$ cat config.mk
export PLATFORM = asap7
export DESIGN_NAME = alu_op_sequencer_flat
export DESIGN_NICKNAME = d
export VERILOG_FILES = /design/src/rtl/alu_op_sequencer_if.sv /design/src/rtl/alu_op_sequencer.sv /design/src/flat_wrapper.sv
export SDC_FILE = /design/constraint.sdc
export NUM_CORES = 1
export LEC_CHECK = 0
export BUFFER_PORTS_ARGS = -buffer_cell BUFx2_ASAP7_75t_R
export CAP_MARGIN = 5
export CORE_MARGIN = 1
export CORE_UTILIZATION = 36
export CORNER = BC
export CTS_CLUSTER_SIZE = 14
export DETAILED_ROUTE_END_ITERATION = 10
export GPL_ROUTABILITY_DRIVEN = 0
export SETUP_SLACK_MARGIN = 40.0
export SLEW_MARGIN = 20
export SYNTH_ARGS = -nofsm -noshare
export SYNTH_HDL_FRONTEND = slang
export SYNTH_SLANG_ARGS = --single-unit
$ cat constraint.sdc
# times in ps, capacitances in fF
create_clock -name clk -period 495 [get_ports clk]
set_input_delay 0 -clock clk [delete_from_list [all_inputs] [get_ports clk]]
set_output_delay 0 -clock clk [all_outputs]
set_load 2 [all_outputs]
$ cat src/rtl/alu_op_sequencer_if.sv
// Command and response handshake bundle for alu_op_sequencer.
// master: command producer / response consumer; slave: the sequencer.
interface alu_op_sequencer_if #(
    parameter int unsigned N = 8
);
    logic         cmd_valid;
    logic         cmd_ready;
    logic [N-1:0] cmd_a;
    logic [N-1:0] cmd_b;
    logic [2:0]   cmd_op;

    logic         rsp_valid;
    logic         rsp_ready;
    logic [N-1:0] rsp_result;
    logic         rsp_carry;
    logic         rsp_zero;
    logic [2:0]   rsp_op;

    modport master (
        output cmd_valid, cmd_a, cmd_b, cmd_op, rsp_ready,
        input  cmd_ready, rsp_valid, rsp_result, rsp_carry, rsp_zero, rsp_op
    );

    modport slave (
        input  cmd_valid, cmd_a, cmd_b, cmd_op, rsp_ready,
        output cmd_ready, rsp_valid, rsp_result, rsp_carry, rsp_zero, rsp_op
    );
endinterface

$ cat src/rtl/alu_op_sequencer.sv
// Command-side initiator for the registered ALU: buffers commands in a FIFO,
// issues one enable pulse per command, captures result/flags after ALU_LAT
// edges and returns them over a valid/ready response channel.
// Optional: define SEQ_CHECK_EN to add a reference model and the sticky
// chk_err / chk_err_op outputs.
module alu_op_sequencer #(
    parameter int unsigned N       = 8,
    parameter int unsigned DEPTH   = 4,
    parameter int unsigned ALU_LAT = 1
) (
    input  logic               clk,
    input  logic               rst,
    alu_op_sequencer_if.slave  bus,
    output logic [N-1:0]       alu_a,
    output logic [N-1:0]       alu_b,
    output logic [2:0]         alu_op,
    output logic               alu_en,
    input  logic [N-1:0]       alu_result,
    input  logic               alu_carry,
    input  logic               alu_zero,
    output logic [15:0]        done_count
`ifdef SEQ_CHECK_EN
    ,
    output logic               chk_err,
    output logic [2:0]         chk_err_op
`endif
);
    localparam int unsigned PTR_W = $clog2(DEPTH);
    localparam int unsigned CNT_W = PTR_W + 1;
    localparam int unsigned LAT_W = (ALU_LAT > 1) ? $clog2(ALU_LAT) : 1;

    typedef enum logic [1:0] {IDLE, ISSUE, WAIT, HOLD} state_t;

    typedef struct packed {
        logic [N-1:0] a;
        logic [N-1:0] b;
        logic [2:0]   op;
    } entry_t;

    state_t             state, state_d;
    entry_t             mem [DEPTH];
    entry_t             head;
    logic [PTR_W-1:0]   wr_ptr, rd_ptr;
    logic [CNT_W-1:0]   count, count_next;
    logic [LAT_W-1:0]   wait_cnt;
    logic               push_c, pop_c, capture_c, ack_c;

    assign push_c = bus.cmd_valid && bus.cmd_ready;
    assign head   = mem[rd_ptr];

    // Next occupancy; simultaneous push and pop leave it unchanged.
    always_comb begin
        count_next = count;
        if (push_c && !pop_c) begin
            count_next = count + CNT_W'(1);
        end else if (!push_c && pop_c) begin
            count_next = count - CNT_W'(1);
        end
    end

    // FIFO storage write, no reset needed on the data array.
    always_ff @(posedge clk) begin
        if (push_c) begin
            mem[wr_ptr] <= '{a: bus.cmd_a, b: bus.cmd_b, op: bus.cmd_op};
        end
    end

    // State register.
    always_ff @(posedge clk or posedge rst) begin
        if (rst) begin
            state <= IDLE;
        end else begin
            state <= state_d;
        end
    end

    // Next-state and control strobes.
    always_comb begin
        state_d   = state;
        pop_c     = 1'b0;
        capture_c = 1'b0;
        ack_c     = 1'b0;
        case (state)
            IDLE: begin
                if (count != '0) begin
                    pop_c   = 1'b1;
                    state_d = ISSUE;
                end
            end
            ISSUE: state_d = WAIT;
            WAIT: begin
                if (wait_cnt == '0) begin
                    capture_c = 1'b1;
                    state_d   = HOLD;
                end
            end
            HOLD: begin
                if (bus.rsp_ready) begin
                    ack_c   = 1'b1;
                    state_d = IDLE;
                end
            end
            default: state_d = IDLE;
        endcase
    end

    // FIFO pointers, issue registers, latency counter and response registers.
    always_ff @(posedge clk or posedge rst) begin
        if (rst) begin
            wr_ptr         <= '0;
            rd_ptr         <= '0;
            count          <= '0;
            bus.cmd_ready  <= 1'b1;
            alu_a          <= '0;
            alu_b          <= '0;
            alu_op         <= '0;
            alu_en         <= 1'b0;
            wait_cnt       <= '0;
            bus.rsp_valid  <= 1'b0;
            bus.rsp_result <= '0;
            bus.rsp_carry  <= 1'b0;
            bus.rsp_zero   <= 1'b0;
            bus.rsp_op     <= '0;
            done_count     <= '0;
        end else begin
            if (push_c) begin
                wr_ptr <= wr_ptr + PTR_W'(1);
            end
            if (pop_c) begin
                rd_ptr <= rd_ptr + PTR_W'(1);
                alu_a  <= head.a;
                alu_b  <= head.b;
                alu_op <= head.op;
            end
            count         <= count_next;
            bus.cmd_ready <= (count_next != CNT_W'(DEPTH));
            alu_en        <= (state_d == ISSUE);

            if (state == ISSUE) begin
                wait_cnt <= LAT_W'(ALU_LAT - 1);
            end else if (state == WAIT && wait_cnt != '0) begin
                wait_cnt <= wait_cnt - LAT_W'(1);
            end

            if (capture_c) begin
                bus.rsp_valid  <= 1'b1;
                bus.rsp_result <= alu_result;
                bus.rsp_carry  <= alu_carry;
                bus.rsp_zero   <= alu_zero;
                bus.rsp_op     <= alu_op;
            end else if (ack_c) begin
                bus.rsp_valid  <= 1'b0;
            end

            if (ack_c) begin
                done_count <= done_count + 16'd1;
            end
        end
    end

`ifdef SEQ_CHECK_EN
    logic [N:0] ref_q;
    logic       mismatch_c;

    // Reference {carry, result} for one opcode.
    function automatic logic [N:0] ref_alu(input logic [N-1:0] a, input logic [N-1:0] b,
                                           input logic [2:0] op);
        case (op)
            3'd0:    ref_alu = {1'b0, a} + {1'b0, b};
            3'd1:    ref_alu = {1'b0, a} - {1'b0, b};
            3'd2:    ref_alu = {1'b0, a & b};
            3'd3:    ref_alu = {1'b0, ~a};
            3'd4:    ref_alu = {1'b0, a | b};
            3'd5:    ref_alu = {1'b0, a ^ b};
            3'd6:    ref_alu = {a, 1'b0};
            default: ref_alu = {a[0], 1'b0, a[N-1:1]};
        endcase
    endfunction

    assign mismatch_c = ({alu_carry, alu_result} != ref_q) ||
                        (alu_zero != (ref_q[N-1:0] == '0));

    // Model registered on the issued operands; sticky flag on first mismatch.
    always_ff @(posedge clk or posedge rst) begin
        if (rst) begin
            ref_q      <= '0;
            chk_err    <= 1'b0;
            chk_err_op <= '0;
        end else begin
            if (state == ISSUE) begin
                ref_q <= ref_alu(alu_a, alu_b, alu_op);
            end
            if (capture_c && mismatch_c && !chk_err) begin
                chk_err    <= 1'b1;
                chk_err_op <= alu_op;
            end
        end
    end
`endif
endmodule

$ cat src/flat_wrapper.sv
// flat-port wrapper written by rule: the top's interface ports become plain ports
module alu_op_sequencer_flat 
#(
    parameter int unsigned N       = 8,
    parameter int unsigned DEPTH   = 4,
    parameter int unsigned ALU_LAT = 1
)
  (clk, rst, alu_a, alu_b, alu_op, alu_en, alu_result, alu_carry, alu_zero, done_count, bus_cmd_valid, bus_cmd_a, bus_cmd_b, bus_cmd_op, bus_rsp_ready, bus_cmd_ready, bus_rsp_valid, bus_rsp_result, bus_rsp_carry, bus_rsp_zero, bus_rsp_op);
  alu_op_sequencer_if #(.N(N)) bus_i ();
  input  logic clk;
  input  logic rst;
  output logic [N-1:0] alu_a;
  output logic [N-1:0] alu_b;
  output logic [2:0] alu_op;
  output logic alu_en;
  input  logic [N-1:0] alu_result;
  input  logic alu_carry;
  input  logic alu_zero;
  output logic [15:0] done_count;
  input wire logic [$bits(bus_i.cmd_valid)-1:0] bus_cmd_valid;
  input wire logic [$bits(bus_i.cmd_a)-1:0] bus_cmd_a;
  input wire logic [$bits(bus_i.cmd_b)-1:0] bus_cmd_b;
  input wire logic [$bits(bus_i.cmd_op)-1:0] bus_cmd_op;
  input wire logic [$bits(bus_i.rsp_ready)-1:0] bus_rsp_ready;
  output wire logic [$bits(bus_i.cmd_ready)-1:0] bus_cmd_ready;
  output wire logic [$bits(bus_i.rsp_valid)-1:0] bus_rsp_valid;
  output wire logic [$bits(bus_i.rsp_result)-1:0] bus_rsp_result;
  output wire logic [$bits(bus_i.rsp_carry)-1:0] bus_rsp_carry;
  output wire logic [$bits(bus_i.rsp_zero)-1:0] bus_rsp_zero;
  output wire logic [$bits(bus_i.rsp_op)-1:0] bus_rsp_op;
  assign bus_i.cmd_valid = bus_cmd_valid;
  assign bus_i.cmd_a = bus_cmd_a;
  assign bus_i.cmd_b = bus_cmd_b;
  assign bus_i.cmd_op = bus_cmd_op;
  assign bus_i.rsp_ready = bus_rsp_ready;
  assign bus_cmd_ready = bus_i.cmd_ready;
  assign bus_rsp_valid = bus_i.rsp_valid;
  assign bus_rsp_result = bus_i.rsp_result;
  assign bus_rsp_carry = bus_i.rsp_carry;
  assign bus_rsp_zero = bus_i.rsp_zero;
  assign bus_rsp_op = bus_i.rsp_op;
  alu_op_sequencer #(.N(N), .DEPTH(DEPTH), .ALU_LAT(ALU_LAT)) u_core (.clk(clk), .rst(rst), .bus(bus_i), .alu_a(alu_a), .alu_b(alu_b), .alu_op(alu_op), .alu_en(alu_en), .alu_result(alu_result), .alu_carry(alu_carry), .alu_zero(alu_zero), .done_count(done_count));
endmodule
# Yosys cells after proc, flatten, opt, wreduce, memory -nomap -nowiden
# Memories as Yosys holds them, arrays and structs flattened. A register that Yosys moved wholly into a read port is not among the register bits.
# Index checks and enable logic that the tools add are counted.
op_classes:
  n_addsub: 6
  eq_ne: 5
  n_mux: 18
  reduce_logical: 10
op_table:
  columns: ["cell", "count"]
  rows:
  - ["$add 16x1->16 const B", 1]
  - ["$mux 1", 12]
  - ["$pmux 2 s4", 1]
  - ["$mux 2", 3]
  - ["$mux 3", 2]
  - ["$add 2x1->2 const B", 2]
  - ["$eq 2x1->1 const B", 2]
  - ["$eq 2x2->1 const B", 2]
  - ["$logic_and 1x1->1", 4]
  - ["$reduce_bool 2->1", 2]
  - ["$add 3x1->3 const B", 1]
  - ["$ne 3x3->1 const B", 1]
  - ["$reduce_bool 3->1", 1]
  - ["$sub 3x1->3 const B", 1]
  - ["$logic_not 1->1", 2]
  - ["$logic_not 2->1", 1]
  - ["$sub 1x1->1 const B", 1]
word_totals:
  reg_bits: 42
  ramBits: 76
  output_inout_bits: 51
  memories: 1
mem_list:
  columns: ["memory", "depth", "width", "rd", "rd_ports_with_merged_regs", "write_ports", "line_no", "text"]
  rows:
  - ["u_core.mem", 4, 19, 1, 1, 1, "alu_op_sequencer.sv:41", "entry_t mem [DEPTH];"]

# Logic depth before layout (Yosys ltp)
# Gate-level depths: netlist (run 1).
logic_depth:
  word_depth: 7
  ltp_mapped: 7
  mapped_depth_nobuf: 5

# Worst setup path before layout (run 1)
# Ideal clock, no wire load.
synth_timing:
  kind: "register to register"
  startpoint: "reg u_core.done_count[0]"
  endpoint: "reg u_core.done_count[15]"
  arrival_ps: 175.1
  required_time_ps: 479.7
  slack_ps: 304.6
  stages_incl_launch_ff: 6
  path_buffers: 0
  period_less_slack_ps: 190.4
  path_cell_list: "DFFASRHQNx1 OR4x1 OR3x2 OR4x1 OR3x1 XNOR2x1"
synth_between:
  elab_chain_cells: 1
synth_rtl:
  columns: ["item", "line_no", "text"]
  rows:
  - ["start: declaration", "alu_op_sequencer.sv:21", "output logic [15:0] done_count"]
  - ["start signal: assignment", "alu_op_sequencer.sv:156", "done_count <= done_count + 16'd1;"]
  - ["$add 16x1->16", "alu_op_sequencer.sv:156", null]
# Every way passes these cells.
# A chain may end at the register's enable or synchronous reset.

# Worst setup path after layout (run 1)
layout_timing:
  startpoint: "reg u_core.state[1]"
  endpoint: "reg u_core.alu_b[5], read port of u_core.mem"
layout_between:
  elab_chain_cells: 2
layout_rtl:
  columns: ["item", "line_no", "text"]
  rows:
  - ["start: declaration", "alu_op_sequencer.sv:40", "state_t state, state_d;"]
  - ["start signal: assignment", "alu_op_sequencer.sv:73", "state <= state_d;"]
  - ["$logic_not 2->1", "alu_op_sequencer.sv:83", "case (state)"]
  - ["$mux 1", "alu_op_sequencer.sv:83", null]
  - ["end: declaration", "alu_op_sequencer.sv:15", "output logic [N-1:0] alu_b,"]
# Every way passes these cells.

==> results of run 1 <==
logic make-up (layout without fill, tap and decap cells):
| group | count (synthesis) | count (layout) | synth area share (%) |
|---|---|---|---|
| buffers and inverters | 112 | 351 | 6.837 |
| DFF | 137 | 137 | 51.79 |
| other | 1 | 61 | 0.05003 |
| AOI/OAI and AO/OA | 156 | 156 | 18.78 |
| and+or+nand+nor | 187 | 187 | 19.04 |
| xor gates and xnor gates | 19 | 19 | 3.502 |
metal layers:
| metal | share of wire (%) | vias to the layer above | global-route usage (%) |
|---|---|---|---|
| M6 | 0 | 0 | 0 |
| M1 | - | 2491 | - |
| M3 | 51 | 237 | 15.25 |
| M4 | 6.4 | 46 | 1.925 |
| M7 | 0 | - | 0 |
| M5 | 2.1 | 0 | 1.939 |
| M2 | 40 | 3374 | 15.89 |
metrics by stage:
stage / hold WS [ps] / cell area [um^2]
floorplan: 3.579 / 90.06
global placement: 16.82 / 97.38
detailed placement: 16.62 / 97.38
CTS: 0.5130 / 114.2
global route: 0.9454 / 114.2
finish: 0.6019 / 114.2
layout make-up:
| class | instances | share of cell area (%) |
|---|---|---|
| Clock buffer | 22 | 4.186 |
| Clock inverter | 10 | 0.8167 |
| Inverter | 77 | 2.973 |
| Multi-Input combinational cell | 362 | 31.62 |
| Sequential cell | 137 | 39.64 |
| Tap cell | 114 | 2.910 |
| Tie cell | 61 | 2.335 |
| Timing Repair Buffer | 242 | 15.52 |
how the worst max path moves through the flow:
stage	start	end	slack, ps	depth (start not counted)
final	u_core.state[1]$_DFF_PP0_	u_core.alu_b[5]$_DFFE_PP0P_	218	5
after global placement	u_core.state[1]$_DFF_PP0_	u_core.alu_op[0]$_DFFE_PP0P_	228	5
after CTS	u_core.state[1]$_DFF_PP0_	u_core.alu_b[5]$_DFFE_PP0P_	223	5
after detailed placement	u_core.state[1]$_DFF_PP0_	u_core.alu_b[1]$_DFFE_PP0P_	227	5
after floorplan	u_core.done_count[0]$_DFFE_PP0P_	u_core.done_count[15]$_DFFE_PP0P_	305	5
after global routing	u_core.state[1]$_DFF_PP0_	u_core.alu_b[5]$_DFFE_PP0P_	212	5
repair_timing:
| action | 4_1_cts | 5_1_grt |
|---|---|---|
| hold buffers | 153 | 0 |
| endpoints found under the setup margin | 0 | 0 |
| hold endpoints to repair | 163 | 0 |
power breakdown:
group	switching [uW]	internal, uW
clock	185	287
combinational	453	545
sequential	169	760
total	807	1590
worst reg2reg max path: stages, from the launching register on:
cell	delay, ps
DFFASRHQNx1	49
NAND2x1	25
OR2x2	48
INVx1	72
OA211x2	57
AOI21x1	11
state kept, by name (all words and copies together), names as in the netlist:
name,cells
u_core.bus.rsp_result,8
u_core.rd_ptr,2
u_core.done_count,16
u_core.bus.rsp_op,3
u_core.bus.cmd_ready,1
u_core.alu_a,8
u_core.state,2
u_core.alu_b,8
u_core.count,3
u_core.bus.rsp_valid,1
u_core.bus.rsp_zero,1
u_core.wr_ptr,2
u_core.mem,76
u_core.alu_en,1
u_core.alu_op,3
u_core.bus.rsp_carry,1
u_core.wait_cnt,1
synth_stat cells:
master,instances
AND2x2,23
AND3x1,1
AND4x1,14
AO21x1,49
AO221x1,12
AOI211x1,1
AOI21x1,21
BUFx2,32
BUFx3,3
DFFASRHQNx1,61
DFFHQNx1,76
INVx1,76
INVx2,1
NAND2x1,83
NOR2x1,43
OA211x2,17
OA21x2,52
OAI21x1,4
OR2x2,7
OR3x1,10
OR3x2,1
OR4x1,5
TIEHIx1,1
XNOR2x1,1
XNOR2x2,18
==> run_results.csv, run 1 <==
group,metric,value,unit
outcome,status,"completed",
floorplanning,io_pins,84,
power_and_ir_drop,power_density,21000,nW/um^2
sta,fin_crit_sh,55.91,%
clocking,ctsResizeCount,0,
finish,final_util,47.73,%
power_and_ir_drop,peakVddDrop,6.916,mV
floorplanning,row_count,57,
floorplanning,coreArea,239.3,um^2
synthesis,synth.avg_cell_area,0.1429,um^2
place,dp.cells,840,
finish,layout_commonest_cell,"BUFx2",
floorplanning,start_util,36.53,%
synthesis,synthTopCellsByArea,"DFFASRHQNx1 26%, DFFHQNx1 25%, NAND2x1 8.3%, OA21x2 6.1%, AO21x1 4.9%",
route,first_pass_iters,3,
place,io_buffer_count,83,
route,wl_m3,901,um
sta,worst_slack,218.2,ps
synthesis,synth_top_area_share,26.45,%
finish,num_antenna_cells,0,
synthesis,synth_seq_cells,137,
place,dp_hpwl,1.071,mm
finish,seq_area,45.29,um^2
finish,drive_gt1_share,43.25,%
clocking,clkSlewWorstSetupHoldPaths,11,ps
finish,layout.cells.non_filler,1025,
route,wl,1.771,mm
sta,setup-violations-final,0,
critical_path,critPathCaptureType,"register",
route,drt-m2-wl,716,um
synthesis,synth_cell_types,25,
critical_path,worstPathRequired,540,ps
sta,final.setup.tns,0,ps
critical_path,critical_path.reg2reg.startpoint,"u_core.state[1]$_DFF_PP0_",
critical_path,crit_arrival,322,ps
synthesis,yosysWarningCount,1,
sta,fin_skew,4.645,ps
clocking,cts_buffer_depth,2,
sta,grt_setup_unrepaired,"false",
critical_path,path_cells,"NAND2x1 -> OR2x2 -> INVx1 -> OA211x2 -> AOI21x1",
finish,multiInputGateArea,36.13,um^2
synthesis,synth_area_leader_cell,"DFFASRHQNx1",
sta,slew_viol_final,0,
place,place_ws,226.5,ps
finish,area.growth.synth_to_final,30.67,%
grt,grt_start_max_net_pins,62,
clocking,root_buffer,"BUFx4",
grt,grt_use_total,7.185,%
clocking,cts_tree,"done",
critical_path,r2r_cells,5,
route,drt_iter0_markers,111,
finish,fill_cells,1209,
floorplanning,die_h,17.58,um
clocking,htreeDepth,4,
power_and_ir_drop,p_leak,0.06201,uW
critical_path,cp_slowest_cell,"INVx1",
critical_path,timing.rr.end,"u_core.alu_b[5]$_DFFE_PP0P_",
synthesis,synth_cells,612,
synthesis,ys_seq_area_share,51.79,%
critical_path,path_class,"register to register",
sta,fmax,3613,MHz
route,final_antenna_net_count,0,
synthesis,syn-cell-area,87.44,um^2
clocking,clkSinkCount,137,
route,vias,6148,
power_and_ir_drop,fin_total_pwr,2400,uW
critical_path,critPathMaxFanout,23,
finish,final_cell_mix,"237 x BUFx2, 83 x NAND2x1, 76 x DFFHQNx1",
clocking,cts_setup_buffers,0,
sta,max_slew_margin,36.57,%
clocking,cts_made_buffers,17,
grt,grt_pass1_vias,5996,
run,maxCapViolations,0,
critical_path,cpPeakStageDelay,65,ps
min_path,hp-class,"input pin to asynchronous set/reset pin",
critical_path,path_buf_inv,1,
route,viasPerCell,5.998,
critical_path,critPathLaunchType,"register",
sta,finalHoldViolCount,0,
route,m4WireLength,114,um
route,drc,0,
sta,fin_crit,276.8,ps
route,avgRoutedWirePerCell,1.728,um
floorplanning,dieArea,309.2,um^2
floorplanning,dieWidth,17.58,um
critical_path,ff2ff_setup_slack,218,ps
clocking,clk_latency,63,ps
critical_path,cp_top_family,"simple AND/OR/NAND/NOR gates",
grt,grt-ovfl-total,0,
sta,worst_slew_pin_slew,203.0,ps
finish,final_nets,931,
grt,grt_pass1_wl,2.853,mm
Power figures use the tool's default switching activity.
==> run 2, diff against run 1 <==
==> constraint.sdc (replaced) <==
# times in ps, capacitances in fF
create_clock -name clk -period 260 [get_ports clk]
set_input_delay 0 -clock clk [delete_from_list [all_inputs] [get_ports clk]]
set_output_delay 0 -clock clk [all_outputs]
set_load 2 [all_outputs]
==> run 2 against run 1 <==
  * Fmax increased by 33%
  * Sequential share of layout area decreased by 0.60 points
  * Count of clock-buffer cells in the layout increased by 6
  * Largest cell class unchanged
  * Non-clock buffer count increased by 22
  * Worst hold slack improved by 1.8 ps
  * Global-route usage increased by 0.19 points
  * Via count increased by 1.8%
  * Die area unchanged
  * Highest routed layer unchanged
  * Critical endpoint is now u_core.state[0]$_DFF_PP0_
  * Combinational power increased by 98%
  * Critical path type unchanged
  * Critical path depth increased by 2
==> run_results.csv, run 2 (synthesis results as in run 1) <==
group,metric,value,unit
critical_path,path_class,"register to register",
sta,grt_setup_unrepaired,"false",
grt,grt_pass1_wl,2.933,mm
power_and_ir_drop,p_leak,0.06347,uW
sta,fin_skew,4.814,ps
critical_path,critPathCaptureType,"register",
min_path,hp-class,"input pin to register",
power_and_ir_drop,internal_power,3061,uW
finish,area.growth.synth_to_final,32.68,%
sta,max_slew_margin,66.94,%
sta,fin_crit_sh,80.14,%
sta,finalHoldViolCount,0,
power_and_ir_drop,seqPwrFrac,38.2,%
route,first_pass_iters,4,
clocking,clkSlewWorstSetupHoldPaths,11,ps
grt,grt_pass1_vias,6173,
critical_path,critPathMaxFanout,22,
finish,reg_top3,"u_core.mem x76, u_core.done_count x16",
finish,final_cell_mix,"250 x BUFx2, 83 x NAND2x1, 76 x DFFHQNx1",
route,viasPerCell,5.979,
finish,layout_commonest_cell,"BUFx2",
min_path,hp-start,"bus_rsp_ready",
critical_path,critPathLaunchType,"register",
finish,top_register,"u_core.mem",
place,place_ws,47.13,ps
min_path,min_path_cells,7,
clocking,cts_setup_buffers,0,
clocking,htreeDepth,4,
route,avgRoutedWirePerCell,1.731,um
floorplanning,start_util,36.53,%
place,io_buffer_count,83,
critical_path,critical_path.reg2reg.startpoint,"u_core.count[1]$_DFF_PP0_",
grt,grt_use_total,7.379,%
clocking,cts_tree,"done",
finish,num_antenna_cells,0,
clocking,cts_made_buffers,17,
power_and_ir_drop,pwr-share-clk,18.5,%
critical_path,worstPathRequired,306,ps
power_and_ir_drop,power_density,39470,nW/um^2
clocking,cts_buffer_depth,2,
sta,final.setup.tns,0,ps
finish,final_area,116.0,um^2
critical_path,crit_arrival,254,ps
sta,fin_crit,208.4,ps
power_and_ir_drop,peakVddDrop,11.76,mV
clocking,root_buffer,"BUFx4",
sta,fmax,4799,MHz
power_and_ir_drop,power_switching,1517,uW
critical_path,startpoint,"u_core.count[1]$_DFF_PP0_",
route,wl,1.812,mm
route,final_antenna_net_count,0,
floorplanning,dieArea,309.2,um^2
floorplanning,die_h,17.58,um
floorplanning,io_pins,84,
clocking,clk_latency,62,ps
floorplanning,row_count,57,
finish,drive_gt1_share,44.69,%
finish,final_nets,953,
grt,grt_start_max_net_pins,48,
power_and_ir_drop,fin_total_pwr,4579,uW
finish,fill_cells,1174,
clocking,clkSinkCount,137,
finish,largest_reg_flops,76,
sta,slew_viol_final,0,
power_and_ir_drop,combPwrFrac,43.2,%
run,maxCapViolations,0,
power_and_ir_drop,switching_share,33.14,%
floorplanning,coreArea,239.3,um^2
route,drt_iter0_markers,122,
place,dp_hpwl,1.145,mm
route,vias,6260,
outcome,status,"completed",
critical_path,r2r_cells,7,
place,placed_area,98.63,um^2
critical_path,ff2ff_setup_slack,52,ps
sta,worst_slew_pin_slew,105.8,ps
grt,grt-ovfl-total,0,
sta,setup-violations-final,0,
floorplanning,dieWidth,17.58,um
route,drc,0,
sta,worst_slack,51.63,ps
## run 2: cell types whose count changed in the layout (fill, tap and decap cells not counted), moves of 2 or more
cell    previous run  this run
INVx4              0         2
BUFx6f             0         5
BUFx2            237       250
BUFx24             2         0
INVx3              4         2
INVx6              2         0
INVx5              4         0
BUFx3              6        12
BUFx8              0         5
## run 2: metrics by stage
stage               util (%)  instances  hold slack (ps)
floorplan                  -        672            3.579
global placement       41.21        851            16.79
detailed placement     41.21        851            16.71
CTS                    48.45       1047            1.032
global route           48.47       1047           0.8026
finish                 48.47       1047            2.440
## run 2: final timing paths
check / endpoint
min in group asynchronous: u_core.alu_op[2]$_DFFE_PP0P_
max in group asynchronous: u_core.bus.cmd_ready$_DFF_PP1_
max reg2reg: u_core.state[0]$_DFF_PP0_
max: u_core.state[0]$_DFF_PP0_
min: u_core.bus.rsp_valid$_DFFE_PP0P_
min reg2reg: u_core.wait_cnt$_DFFE_PP0P_
## run 2: layout make-up
cell class / count / area (um^2) / area share (%)
timing repair buffer: 264 / 19.79 / 17.05
multi-input combinational: 362 / 36.19 / 31.19
clock buffer: 28 / 5.045 / 4.348
tie: 61 / 2.668 / 2.300
inverter: 77 / 3.397 / 2.928
tap: 114 / 3.324 / 2.865
sequential: 137 / 45.29 / 39.03
clock inverter: 4 / 0.3208 / 0.2765
## run 2: power by group through the flow
stage	combinational [uW]	clock, uW	sequential [uW]
after floorplan	1510	0	1730
after global placement	1780	0	1760
after detailed placement	1790	0	1770
after CTS	1980	854	1750
after global routing	2080	882	1770
final	1980	849	1750
## run 2: what timing repair did
item,CTS,global route
endpoints found under the hold margin,127,0
endpoints found under the setup margin,0,4
resized for setup,0,1
hold buffers,164,0
## run 2: routing by layer
metal	GRT usage (%)	routed length, um
M7	0	0
M2	16.39	716
M5	1.739	45
M6	0	0
M3	15.48	911
M4	2.386	139
## run 2: critical path, cell delays in order (launching register included)
cell and delay [ps]:
DFFASRHQNx1 56, AND3x1 19, OR2x2 17, BUFx3 30, OA211x2 38, BUFx2 14, INVx1 5, BUFx2 12
==> run 3, diff against run 2 <==
==> constraint.sdc (replaced) <==
# times in ps, capacitances in fF
create_clock -name clk -period 190 [get_ports clk]
set_input_delay 0 -clock clk [delete_from_list [all_inputs] [get_ports clk]]
set_output_delay 0 -clock clk [all_outputs]
set_load 2 [all_outputs]
==> run 3 against run 2 <==
  * The run now ends with setup timing unresolved
  * First-iteration DRC count decreased by 33%
  * Sequential power increased by 42%
  * Final area increased by 17%
  * Worst setup slack got worse by 52 ps
  * Worst hold slack got worse by 0.57 ps
  * Register-to-register slack got worse by 52 ps
  * Sequential share of layout area decreased by 5.7 points
  * Clock power increased by 68%
  * Count of clock-buffer cells in the layout decreased by 3
  * Global-route usage increased by 1.4 points
  * Combinational power increased by 87%
  * Critical path type unchanged
  * Critical endpoint is now u_core.done_count[15]$_DFFE_PP0P_
==> run_results.csv, run 3 (synthesis results as in run 1) <==
group,metric,value,unit
outcome,status,"finished, violations left",
outcome,violations,"setup timing",
route,drc,0,
critical_path,cp_top_family,"simple AND/OR/NAND/NOR gates",
sta,fin_crit_sh,100.2,%
floorplanning,die_h,17.58,um
sta,max_slew_margin,69.65,%
finish,layout_commonest_cell,"BUFx2",
run,maxCapViolations,0,
finish,num_antenna_cells,0,
power_and_ir_drop,fin_total_pwr,7614,uW
route,m4WireLength,179,um
critical_path,crit_path_frequent_cell,"OR4x1",
critical_path,path_cells,"OR4x1 -> OR3x2 -> OR4x1 -> OR3x1 -> XNOR2x1",
sta,worst_slew_pin_slew,97.13,ps
sta,fmax,5254,MHz
grt,grt_pass1_wl,3.421,mm
sta,fin_skew,3.664,ps
critical_path,critPathCaptureType,"register",
clocking,clk_latency,63,ps
critical_path,critical_path.reg2reg.startpoint,"u_core.done_count[3]$_DFFE_PP0P_",
route,wl_m3,1.125,mm
critical_path,timing.rr.end,"u_core.done_count[15]$_DFFE_PP0P_",
power_and_ir_drop,p_leak,0.08862,uW
critical_path,startpoint,"u_core.done_count[3]$_DFFE_PP0P_",
route,drt-m2-wl,838,um
finish,drive_gt1_share,58.63,%
sta,slew_viol_final,0,
route,viasPerCell,6.233,
route,drt_iter0_markers,82,
floorplanning,dieArea,309.2,um^2
min_path,hp-class,"input pin to register",
grt,grt-ovfl-total,0,
route,final_antenna_net_count,0,
critical_path,critPathLaunchType,"register",
finish,final_nets,1028,
floorplanning,row_count,57,
critical_path,worstPathRequired,237,ps
sta,fin_crit,190.3,ps
critical_path,ff2ff_setup_slack,-0.3,ps
finish,final_cell_mix,"226 x BUFx2, 76 x DFFHQNx1, 68 x INVx1",
power_and_ir_drop,peakVddDrop,18.79,mV
clocking,cts_tree,"done",
finish,final_util,56.79,%
finish,area.growth.synth_to_final,55.46,%
floorplanning,dieWidth,17.58,um
floorplanning,start_util,36.53,%
route,vias,6993,
finish,top_register,"u_core.mem",
critical_path,cpPeakStageDelay,45,ps
place,dp_hpwl,1.165,mm
clocking,root_buffer,"BUFx4",
clocking,htreeDepth,4,
min_path,holdPathEnd,"u_core.mem[0][13]$_DFFE_PP_",
clocking,clkSinkCount,137,
route,first_pass_iters,4,
finish,reg_top3,"u_core.mem x76, u_core.done_count x16",
critical_path,r2r_cells,5,
min_path,min_path_cells,6,
critical_path,crit_arrival,237,ps
finish,largest_reg_flops,76,
place,io_buffer_count,83,
critical_path,path_buf_inv,0,
critical_path,cp_slowest_cell,"DFFASRHQNx1",
sta,setup-violations-final,1,
route,wl,2.192,mm
clocking,cts_made_buffers,17,
critical_path,critPathMaxFanout,7,
clocking,cts_buffer_depth,2,
min_path,hp-start,"bus_cmd_a[2]",
grt,grt_use_total,8.793,%
clocking,clkSlewWorstSetupHoldPaths,13,ps
grt,grt_pass1_vias,6818,
floorplanning,coreArea,239.3,um^2
power_and_ir_drop,power_density,56010,nW/um^2
sta,worst_slack,-0.3392,ps
floorplanning,io_pins,84,
grt,grt_start_max_net_pins,27,
sta,grt_setup_unrepaired,"true",
route,avgRoutedWirePerCell,1.954,um
critical_path,path_class,"register to register",
sta,finalHoldViolCount,0,
critical_path,cp.depth,5,
-- run 3: metrics by stage --
step | instances | instance area, um^2 | setup slack (ps) | setup TNS, ps | hold WS (ps)
finish | 1122 | 135.9 | -0.3392 | -0.3392 | 1.867
global route | 1122 | 135.9 | -4.133 | -7.426 | 0.4870
CTS | 1102 | 131.8 | -0.7813 | -0.7813 | 0.4952
detailed placement | 865 | 102.0 | -0.8322 | -1.030 | 16.76
global placement | 865 | 102.0 | 1.269 | 0 | 16.63
floorplan | 672 | 93.72 | -0.1907 | -0.1907 | 2.963
-- run 3: repair_timing --
item,4_1_cts,5_1_grt
gates resized for setup,163,49
setup endpoints to repair,128,139
pin swaps,52,39
hold endpoints to repair,147,2
hold buffers,146,2
cloned,23,2
setup buffers,36,16
-- run 3: worst max path at each step --
stage,endpoint,slack (ps)
floorplan,u_core.done_count[15]$_DFFE_PP0P_,-0.2
finish,u_core.done_count[15]$_DFFE_PP0P_,-0.3
detailed placement,u_core.alu_a[3]$_DFFE_PP0P_,-0.8
CTS,u_core.done_count[15]$_DFFE_PP0P_,-0.8
global route,u_core.done_count[15]$_DFFE_PP0P_,-4
global placement,u_core.alu_a[3]$_DFFE_PP0P_,1
-- run 3: routing by layer --
layer | up-vias | part of all wire, % | track usage, %
M1 | 2687 | - | -
M2 | 3920 | 38 | 19.82
M3 | 331 | 51 | 18.59
M4 | 51 | 8.2 | 2.476
M5 | 2 | 2.1 | 1.886
M6 | 2 | 0 | 0.02045
M7 | - | 0 | 0.03708
-- run 3: layout make-up --
cell class | instances | area, um^2
timing repair buffer | 335 | 31.64
tie | 61 | 2.668
clock buffer | 25 | 5.992
multi-input combinational | 363 | 42.38
clock inverter | 7 | 0.6998
timing repair inverter | 3 | 0.3208
tap | 114 | 3.324
inverter | 77 | 3.616
sequential | 137 | 45.29
fill | 1105 | 103.4
-- run 3: where the power goes --
group	internal [uW]	switching [uW]	total [uW]
Sequential	1980	508	2490
Combinational	2130	1570	3700
Clock	932	494	1430
Total	5040	2570	7610
-- run 3: worst min-delay path: cells and delay by family --
kind	cells	cell delay, ps
AOI/OAI and AO/OA	1	15
buffers and inverters	5	61
